<file path="config.mk">
export PLATFORM = ihp-sg13g2
export DESIGN_NAME = uart_cmd_parser
export DESIGN_NICKNAME = d
export VERILOG_FILES = /design/src/rtl/uart_cmd_parser.sv
export SDC_FILE = /design/constraint.sdc
export NUM_CORES = 1
export LEC_CHECK = 0
export BUFFER_PORTS_ARGS = -buffer_cell sg13g2_buf_1
export CAP_MARGIN = 5
export CELL_PAD_IN_SITES_DETAIL_PLACEMENT = 1
export CELL_PAD_IN_SITES_GLOBAL_PLACEMENT = 1
export CORE_ASPECT_RATIO = 0.75
export CORE_MARGIN = 20
export CORE_UTILIZATION = 50
export CTS_BUF_LIST = sg13g2_buf_4 sg13g2_buf_8
export DETAILED_ROUTE_END_ITERATION = 8
export HOLD_SLACK_MARGIN = 0.02
export PLACE_DENSITY = 0.89
export SYNTH_ARGS = -nofsm -noshare
export SYNTH_HDL_FRONTEND = slang
export SYNTH_SLANG_ARGS = --single-unit
</file>
<file path="constraint.sdc">
create_clock -name clk -period 2.15 [get_ports clk]
set_clock_uncertainty 0.1 [all_clocks]
set_input_delay 0.3225 -clock clk [delete_from_list [all_inputs] [get_ports clk]]
set_output_delay 0.3225 -clock clk [all_outputs]
set_load 0.01 [all_outputs]
</file>
<file path="src/rtl/uart_cmd_parser.sv">
// Byte-stream command parser: frames SYNC/opcode/4-byte operand packets from a UART receiver
// and presents them to the perceptron datapath with a valid/ready handshake.
module uart_cmd_parser #(
   parameter logic [7:0]  SYNC    = 8'd100,
   parameter logic [19:0] TIMEOUT = 20'd500000
) (
   input  logic        clk,
   input  logic        rst,
   input  logic        rx_valid,
   input  logic [7:0]  rx_data,
   input  logic        cmd_ready,
   output logic        cmd_valid,
   output logic [7:0]  cmd_op,
   output logic [31:0] cmd_data,
   output logic        err,
   output logic [1:0]  err_code,
   output logic [7:0]  pkt_count
);

   typedef enum logic [1:0] {StIdle, StOpcode, StData, StHold} state_e;

   localparam logic [1:0] ErrOpcode  = 2'd1;
   localparam logic [1:0] ErrTimeout = 2'd2;
   localparam logic [1:0] ErrOverrun = 2'd3;

   state_e      state_q, state_d;
   logic        cmd_valid_q, cmd_valid_d;
   logic [7:0]  cmd_op_q, cmd_op_d;
   logic [31:0] cmd_data_q, cmd_data_d;
   logic        err_q, err_d;
   logic [1:0]  err_code_q, err_code_d;
   logic [7:0]  pkt_count_q, pkt_count_d;
   logic [1:0]  idx_q, idx_d;
   logic [19:0] gap_q, gap_d;

   logic op_legal;
   logic gap_expired;

   always_comb begin
      case (rx_data)
         8'd0, 8'd1, 8'd2, 8'd5, 8'd6: op_legal = 1'b1;
         default:                      op_legal = 1'b0;
      endcase
   end

   // Fires on the TIMEOUT-th consecutive idle cycle after the last byte.
   assign gap_expired = (gap_q == TIMEOUT - 20'd1);

   always_comb begin
      state_d     = state_q;
      cmd_valid_d = cmd_valid_q;
      cmd_op_d    = cmd_op_q;
      cmd_data_d  = cmd_data_q;
      err_d       = 1'b0;
      err_code_d  = err_code_q;
      pkt_count_d = pkt_count_q;
      idx_d       = idx_q;
      gap_d       = gap_q;

      unique case (state_q)
         StIdle: begin
            if (rx_valid && rx_data == SYNC) begin
               state_d = StOpcode;
               gap_d   = 20'd0;
            end
         end
         StOpcode: begin
            if (rx_valid) begin
               gap_d = 20'd0;
               if (op_legal) begin
                  cmd_op_d = rx_data;
                  idx_d    = 2'd0;
                  state_d  = StData;
               end else begin
                  err_d      = 1'b1;
                  err_code_d = ErrOpcode;
                  state_d    = StIdle;
               end
            end else if (gap_expired) begin
               err_d      = 1'b1;
               err_code_d = ErrTimeout;
               gap_d      = 20'd0;
               state_d    = StIdle;
            end else begin
               gap_d = gap_q + 20'd1;
            end
         end
         StData: begin
            if (rx_valid) begin
               gap_d                            = 20'd0;
               cmd_data_d[{idx_q, 3'b000} +: 8] = rx_data;
               idx_d                            = idx_q + 2'd1;
               if (idx_q == 2'd3) begin
                  state_d     = StHold;
                  cmd_valid_d = 1'b1;
               end
            end else if (gap_expired) begin
               err_d      = 1'b1;
               err_code_d = ErrTimeout;
               gap_d      = 20'd0;
               idx_d      = 2'd0;
               state_d    = StIdle;
            end else begin
               gap_d = gap_q + 20'd1;
            end
         end
         StHold: begin
            if (cmd_ready) begin
               cmd_valid_d = 1'b0;
               pkt_count_d = pkt_count_q + 8'd1;
               gap_d       = 20'd0;
               // A SYNC arriving alongside the handshake starts the next packet.
               state_d     = (rx_valid && rx_data == SYNC) ? StOpcode : StIdle;
            end else if (rx_valid) begin
               err_d      = 1'b1;
               err_code_d = ErrOverrun;
            end
         end
         default: state_d = StIdle;
      endcase
   end

   always_ff @(posedge clk) begin
      if (rst) begin
         state_q     <= StIdle;
         cmd_valid_q <= 1'b0;
         cmd_op_q    <= 8'd0;
         cmd_data_q  <= 32'd0;
         err_q       <= 1'b0;
         err_code_q  <= 2'd0;
         pkt_count_q <= 8'd0;
         idx_q       <= 2'd0;
         gap_q       <= 20'd0;
      end else begin
         state_q     <= state_d;
         cmd_valid_q <= cmd_valid_d;
         cmd_op_q    <= cmd_op_d;
         cmd_data_q  <= cmd_data_d;
         err_q       <= err_d;
         err_code_q  <= err_code_d;
         pkt_count_q <= pkt_count_d;
         idx_q       <= idx_d;
         gap_q       <= gap_d;
      end
   end

   assign cmd_valid = cmd_valid_q;
   assign cmd_op    = cmd_op_q;
   assign cmd_data  = cmd_data_q;
   assign err       = err_q;
   assign err_code  = err_code_q;
   assign pkt_count = pkt_count_q;

endmodule

</file>
* Word-level counts from Yosys, hierarchy flattened
Cells that the tools add are included.
** Storage, ports and cells
- Bits in registers :: 76
- Input bits :: 12
- Output and inout port bits :: 52
- Logic and storage cells :: 92
** Operators by class
- $add $sub $neg :: 4
- Equality and inequality tests :: 22
- Shift-type cells :: 2
- Muxes and demuxes :: 39
- Reduce and logical (&&, ||, !) cells :: 16
** Operator list (number)
- 2-to-1 mux 20 bit :: 4
- case mux 20 bit (3 select lines) :: 1
- 2-to-1 mux 2 bit :: 17
- bitwise mux 32 bit :: 1
- variable shift 8 x 7 -> 32 bit (first input constant) :: 1
- indexed part select 8 x 7 -> 32 bit :: 1
- adder 20 x 1 -> 20 bit (second input constant) :: 1
- equality test 20 x 19 -> 1 bit (second input constant) :: 1
- != test 2 bit (second input constant) :: 9
- equality test 8 x 3 -> 1 bit (second input constant) :: 2
- 2-to-1 mux 1 bit :: 11
- != test 3 bit (second input constant) :: 3
- adder 8 x 1 -> 8 bit (second input constant) :: 1
- equality test 8 x 1 -> 1 bit (second input constant) :: 1
- equality test 8 x 2 -> 1 bit (second input constant) :: 1
- equality test 8 x 7 -> 1 bit (second input constant) :: 1
- zero test 8 bit :: 1
- case mux 2 bit (4 select lines) :: 1
- AND reduction 4 bit :: 2
- negator 5 -> 7 bit :: 1
- equality test 2 bit (second input constant) :: 3
- case mux 2 bit (3 select lines) :: 1
- AND reduction 2 bit :: 3
- AND reduction 3 bit :: 2
- other kinds (12) :: 13

* Longest topological paths before layout
Gate-level depths: netlist (run 1).
- Depth after elaboration :: 6
- Mapped depth :: 7
- Mapped depth without buffers :: 6

* Worst setup path before layout (run 1)
Ideal clock, no wire load.
- Path type :: in2reg
- Start :: input port rx_data[3]
- End :: register gap_q[15]
- Library setup time :: 125 ps
- Arrival time :: 1147 ps
- Data required time :: 1925 ps
- Slack :: 777 ps
- Stages on the path :: 7
- Buffers on the path :: 1
- Cells stage by stage :: or2_1 -> nor3_2 -> a21oi_1 -> buf_2 -> nor4_1 -> xnor2_1 -> nor2_1
** Between the ends
- Word-level cells in the longest chain between the ends :: 4
** Ends and longest elaborated chain
- start, declared :: RTL line 10 : input logic [7:0] rx_data,
- equality test 8 x 7 -> 1 bit :: RTL line 62 : if (rx_valid && rx_data == SYNC) begin
- logical AND 1 bit :: RTL line 62
- != test 2 bit (no line)
- AND reduction 2 bit (no line)
- end signal, assigned :: RTL line 143 : gap_q <= gap_d;
- end, declared :: RTL line 34 : logic [19:0] gap_q, gap_d;
Every way passes these cells.
A chain may end at the register's enable or synchronous reset.

* Worst setup path after layout (run 1)
- Start :: register gap_q[0]
- End :: register gap_q[5]
** Between the ends
- Word-level cells in the longest chain between the ends :: 4
- Elaborated cells on any way between the ends :: 5
- Those cells by class :: add/sub (1); eq/ne (1); mux (3)
** Ends and longest elaborated chain
- adder 20 x 1 -> 20 bit or equality test 20 x 19 -> 1 bit (tied branches) :: RTL line 85, 104, 47
- 2-to-1 mux 20 bit (*) :: RTL line 79, 97
- 2-to-1 mux 20 bit (*) :: RTL line 89 : if (rx_valid) begin
- case mux 20 bit (3 select lines) (*) :: RTL line 60 : unique case (state_q)
Mark *: on every way between the ends. The rest lies on a longest branch, timed or not.

==> results of run 1 <==
critical path, stage by stage, from the launching register on:
cell	delay, ns
dfrbpq_1	0.24
and3_2	0.20
nand3_1	0.18
nor3_2	0.33
nor2_2	0.15
o21ai_1	0.28
nor2_1	0.09
sequential cells by signal, summed over array words and instances, names as in the netlist:
| signal | cells |
|---|---|
| pkt_count | 8 |
| state_q | 2 |
| idx_q | 2 |
| err | 1 |
| cmd_op | 8 |
| cmd_valid | 1 |
| cmd_data | 32 |
| err_code | 2 |
| gap_q | 20 |
synthesized netlist by cell type, drive strengths merged:
cell type / n
xor2: 7
or2: 6
and4: 2
xnor2: 16
and3: 2
o21ai: 12
nand4: 8
nand3: 13
nor2: 38
nor2b: 4
nor3: 16
buf: 19
nand2: 75
a21oi: 52
nand2b: 16
a22oi: 2
dfrbpq: 76
or4: 1
tiehi: 1
or3: 1
nor4: 13
a221oi: 2
inv: 14
nand3b: 2
and2: 6
mux2: 1
through the flow:
stage | hold WS [ns] | utilization
floorplan | 0.181 | -
global placement | 0.162 | 0.611
detailed placement | 0.163 | 0.611
CTS | 0.120 | 0.644
global route | 0.126 | 0.644
finish | 0.131 | 0.644
cell families (layout without fill, tap and decap cells):
logic type | count (synthesis) | after routing | synth area share
buffers and inverters | 33 | 121 | 0.0386
AO/OA/AOI/OAI | 68 | 68 | 0.0940
XOR/XNOR | 23 | 23 | 0.0497
flip-flops | 76 | 76 | 0.554
other | 1 | 76 | 0.00108
AND/OR/NAND/NOR | 203 | 203 | 0.260
multiplexers | 1 | 1 | 0.00270
layout make-up:
class                   count  area, um2
clock buffers              17        392
clock inverters             4       21.8
fillers                   862       4490
inverters                  14       76.2
multi-input cells         295       2730
flip-flops and latches     76       3720
tie cells                  76        552
repair buffers             86        626
worst min-delay path by stage:
stage                    start      endpoint  depth (start not counted)
floorplan            cmd_op[3]     cmd_op[3]                          1
global placement     cmd_op[4]     cmd_op[4]                          1
detailed placement   cmd_op[5]     cmd_op[5]                          1
CTS                 rx_data[7]  cmd_data[15]                          3
global route        rx_data[4]   cmd_data[4]                          3
finish              rx_data[4]   cmd_data[4]                          3
power groups by stage:
stage | registers [mW] | logic, mW | clock network [mW]
finish | 1.94 | 0.131 | 0.957
global route | 1.94 | 0.147 | 1.03
global placement | 1.96 | 0.120 | 0
CTS | 1.94 | 0.127 | 0.976
floorplan | 1.95 | 0.0893 | 0
detailed placement | 1.96 | 0.126 | 0
layer usage:
layer   wire [um]  up-vias  global-route usage
Metal4        271        0                   0
Metal1          -     1677                   -
Metal2       7700     1563               0.213
Metal3       6860       46               0.139
Metal5          0        -                   0
==> results.json, run 1 <==
{
  "dieArea_um2": 24400,
  "switching_share": 0.163,
  "cap_violations": 0,
  "pwr-share-seq": 0.640,
  "diodes": 0,
  "die_h_um": 140,
  "syn_area_um2": 6720,
  "syn_inst": 405,
  "grt_usage": 0.0856,
  "yosysUniqueCellTypes": 33,
  "nets": 578,
  "hold_viol_final": 0,
  "syn_to_final_growth_pct": 20.8,
  "startpoint_type": "flip-flop",
  "viasPerCell": 5.79,
  "pwr-share-comb": 0.043,
  "stdcell_count": 568,
  "worstSetupPathType": "reg2reg",
  "ios": 64,
  "worst_ep_arrival_time_ns": 1.81,
  "core_um2": 12600,
  "first_pass_iters": 4,
  "placedCellCount": 547,
  "cts_setup_buffers": 0,
  "total_power_mw": 3.02,
  "tapCellCount": 0,
  "ys_seq_elements": 76,
  "slew_headroom": 0.840,
  "cts_buffers": 17,
  "setup_tns_ns": 0,
  "mostFrequentLayoutCells": "85 x buf_1, 76 x dfrbpq_1, 76 x tiehi",
  "antenna_found_initial": 0,
  "synth.area.top_cells": "dfrbpq_1 55%, nand2_1 8.1%, a21oi_1 7.0%",
  "r2r_start": "gap_q[0]",
  "cts_tree": "built",
  "io_buffers": 63,
  "cp.required_ns": 2.26,
  "hold_buffers": 0,
  "routed_wl_um": 14800,
  "outcome": "finished, violations left",
  "clk_latency_ns": 0.34,
  "rows": 25,
  "clkPwrFrac": 0.316,
  "rsz0062_at_grt": "no",
  "end_kind": "flip-flop",
  "cts_resized": 0,
  "placed_cell_area_um2": 7710,
  "hold_path_class": "in2reg",
  "wl_per_cell_um": 26.1,
  "p_per_area_nw_per_um2": 372,
  "final.period_utilization": 0.789,
  "drive_gt1_frac": 0.0440,
  "drc": 0,
  "drv_fanout": 1,
  "yosysTopAreaCellShare": 0.554,
  "crit_fanout": 8,
  "dp_hpwl_um": 11300,
  "power.internal_mw": 2.53,
  "power_switching_mw": 0.493,
  "period_needed_ns": 1.70,
  "max_freq_ghz": 0.589,
  "grt_pass1_vias": 3620,
  "r2r_end": "gap_q[5]",
  "place_ws_ns": 0.319,
  "final_common_cell": "buf_1",
  "reg2reg_depth": 6,
  "synth.yosys.seq_area_share": 0.554,
  "fin_area_um2": 8120,
  "endpoint": "gap_q[5]",
  "violations": "fanout limit",
  "startpoint": "gap_q[0]",
  "synth.largest_area_cell": "dfrbpq_1",
  "vdd_drop_max_uv": 8170,
  "power.leakage_nw": 250,
  "drtIter0Drc": 171,
  "gp_congestion": 0.526,
  "cts_root_buffer": "buf_4",
  "r2r_slack_ns": 0.45,
  "start_util": 0.533,
  "grt_max_degree": 17,
  "grt_pass1_wl_um": 23900,
  "vias": 3286,
  "cts_sinks": 76,
  "slew_viol_final": 0,
  "fin_ws_ns": 0.454,
  "cts.clk_slew.worst_paths_ns": 0.04,
  "overflow": 0,
  "avgSynthCellArea_um2": 16.6,
  "fp.dieW_um": 174,
  "setup_viol": 0,
  "worst_pin_slew_ns": 0.402,
  "yosys_warnings": 1,
  "cts_max_level": 4,
  "cts_max_path_buffers": 2,
  "antenna_left": 0
}
Power figures use the tool's default switching activity.
==> run 2: changes to the inputs <==
--- a/config.mk
+++ b/config.mk
@@ -11,11 +11,11 @@
 export CELL_PAD_IN_SITES_GLOBAL_PLACEMENT = 1
 export CORE_ASPECT_RATIO = 0.75
 export CORE_MARGIN = 20
-export CORE_UTILIZATION = 50
+export CORE_UTILIZATION = 46
 export CTS_BUF_LIST = sg13g2_buf_4 sg13g2_buf_8
 export DETAILED_ROUTE_END_ITERATION = 8
 export HOLD_SLACK_MARGIN = 0.02
-export PLACE_DENSITY = 0.89
+export PLACE_DENSITY = 0.83
 export SYNTH_ARGS = -nofsm -noshare
 export SYNTH_HDL_FRONTEND = slang
 export SYNTH_SLANG_ARGS = --single-unit
==> constraint.sdc (replaced) <==
create_clock -name clk -period 1.74 [get_ports clk]
set_clock_uncertainty 0.1 [all_clocks]
set_input_delay 0.261 -clock clk [delete_from_list [all_inputs] [get_ports clk]]
set_output_delay 0.261 -clock clk [all_outputs]
set_load 0.01 [all_outputs]
==> run 2 against run 1 <==
  * Via count shrank 1.9%
  * Clock power grew 23%
  * Sequential cell count is the same
  * Wire length shrank 0.49%
  * Sequential power grew 24%
  * Critical path type unchanged
  * Critical path depth grew 2
  * Final area grew 1.6%
  * Fmax grew 6.6%
  * Final cell count grew 2.5%
  * Non-clock buffer count grew 14
  * Sequential share of layout area shrank 0.74 points
  * The flow still finishes with violations (fanout limit)
  * Register-to-register slack lost 0.30 ns
==> results.json, run 2 (same netlist as run 1, synthesis figures left out) <==
{
  "power.internal_mw": 3.16,
  "p_per_area_nw_per_um2": 455,
  "total_power_mw": 3.75,
  "diodes": 0,
  "cp.required_ns": 1.75,
  "critical_path.cell_chain": "buf_1 -> nor2b_2 -> nand3_1 -> nor4_1 -> buf_2 -> buf_1 -> nor2_1 -> and2_1",
  "setup_viol": 0,
  "largest_reg_flops": 32,
  "final.period_utilization": 0.915,
  "max_freq_ghz": 0.628,
  "cts.clk_slew.worst_paths_ns": 0.03,
  "mostFrequentLayoutCells": "95 x buf_1, 76 x dfrbpq_1, 76 x tiehi",
  "rsz0062_at_grt": "no",
  "tapCellCount": 0,
  "setup_tns_ns": 0,
  "grt_max_degree": 17,
  "power.leakage_nw": 308,
  "hold_buffers": 0,
  "syn_to_final_growth_pct": 22.8,
  "wl_per_cell_um": 25.4,
  "pwr-share-comb": 0.047,
  "core_um2": 13700,
  "cts_root_buffer": "buf_8",
  "hold_path_class": "in2reg",
  "slew_viol_final": 0,
  "min_from": "rx_data[3]",
  "dieArea_um2": 26000,
  "vias": 3224,
  "period_needed_ns": 1.59,
  "ios": 64,
  "drtIter0Drc": 113,
  "clk_latency_ns": 0.23,
  "antenna_found_initial": 0,
  "cts_sinks": 76,
  "grt_usage": 0.0787,
  "power_switching_mw": 0.593,
  "final_core_util": 0.603,
  "outcome": "finished, violations left",
  "hold_viol_final": 0,
  "cp_slowest_cell": "dfrbpq_1",
  "startpoint": "state_q[1]",
  "grt_pass1_vias": 3538,
  "cap_violations": 0,
  "drc": 0,
  "die_h_um": 145,
  "overflow": 0,
  "max_stage_delay_ns": 0.24,
  "switching_share": 0.158,
  "crit_buf_inv": 3,
  "clkPwrFrac": 0.314,
  "cts_setup_buffers": 0,
  "worst_ep_arrival_time_ns": 1.61,
  "routed_wl_um": 14800,
  "antenna_left": 0,
  "fin_ws_ns": 0.149,
  "cts_max_path_buffers": 2,
  "dp_hpwl_um": 11500,
  "end_kind": "flip-flop",
  "crit_fanout": 8,
  "nets": 592,
  "grt_pass1_wl_um": 23200,
  "nFillCells": 952,
  "rows": 26,
  "cts_max_level": 4,
  "worstSetupPathType": "reg2reg",
  "violations": "fanout limit",
  "startpoint_type": "flip-flop",
  "drv_fanout": 1,
  "hold_ws_ns": 0.168,
  "first_pass_iters": 4,
  "viasPerCell": 5.54,
  "start_util": 0.491,
  "io_buffers": 63,
  "slew_headroom": 0.871,
  "cts_resized": 0,
  "final_common_cell": "buf_1",
  "drive_gt1_frac": 0.0498,
  "vdd_drop_max_uv": 5330,
  "cpMostUsedCell": "buf_1",
  "place_ws_ns": 0.105,
  "worst_pin_slew_ns": 0.323,
  "cts_buffers": 17,
  "r2r_start": "state_q[1]",
  "fp.dieW_um": 180,
  "critPathTopFamily": "simple AND/OR/NAND/NOR gates",
  "cts_tree": "built",
  "gp_congestion": 0.513,
  "pwr-share-seq": 0.639
}
==> run 2: cell types whose count changed in the layout (fill, tap and decap cells not counted), sizes merged <==
cell	before	now
buf	103	117
==> run 2: layout make-up <==
type                    instances  area [um2]  area share
clock buffers                  17         401      0.0486
flip-flops and latches         76        3720       0.451
tie cells                      76         552      0.0668
inverters                      14        76.2     0.00923
repair buffers                100         749      0.0908
multi-input cells             295        2730       0.331
clock inverters                 4        21.8     0.00264
==> run 2: per-layer routing <==
layer   vias to the layer above  global-route usage  routed length (um)  share of wire
Metal2                     1502               0.184                7650           0.52
Metal5                        -                   0                   0              0
Metal3                       24               0.135                7020           0.48
Metal1                     1698                   -                   -              -
Metal4                        0                   0                  87         0.0059
==> run 2: stage by stage <==
step                cell area [um2]  std cells
CTS                            8250        582
detailed placement             7830        561
floorplan                      7260        480
global placement               7830        561
global route                   8250        582
finish                         8250        582
==> run 2: worst paths after layout <==
kind	endpoint	slack, ns	cells past startpoint
hold / removal	cmd_data[3]	0.17	3
setup reg to reg	cmd_op[5]	0.15	8
hold reg to reg	cmd_op[4]	0.17	1
setup / recovery	cmd_op[5]	0.15	8
==> run 2: power groups by stage <==
stage / sequential [mW] / combinational [mW] / clock, mW
CTS: 2.40 / 0.171 / 1.20
detailed placement: 2.42 / 0.170 / 0
floorplan: 2.42 / 0.110 / 0
global placement: 2.42 / 0.164 / 0
finish: 2.40 / 0.176 / 1.18
global route: 2.40 / 0.196 / 1.27
==> run 2: worst register-to-register path, delay by kind of cell, from the launching register on <==
| kind | cells | stage delay (ns) |
|---|---|---|
| buffers and inverters | 3 | 0.51 |
| flip-flops | 1 | 0.24 |
| AND/OR/NAND/NOR | 5 | 0.62 |
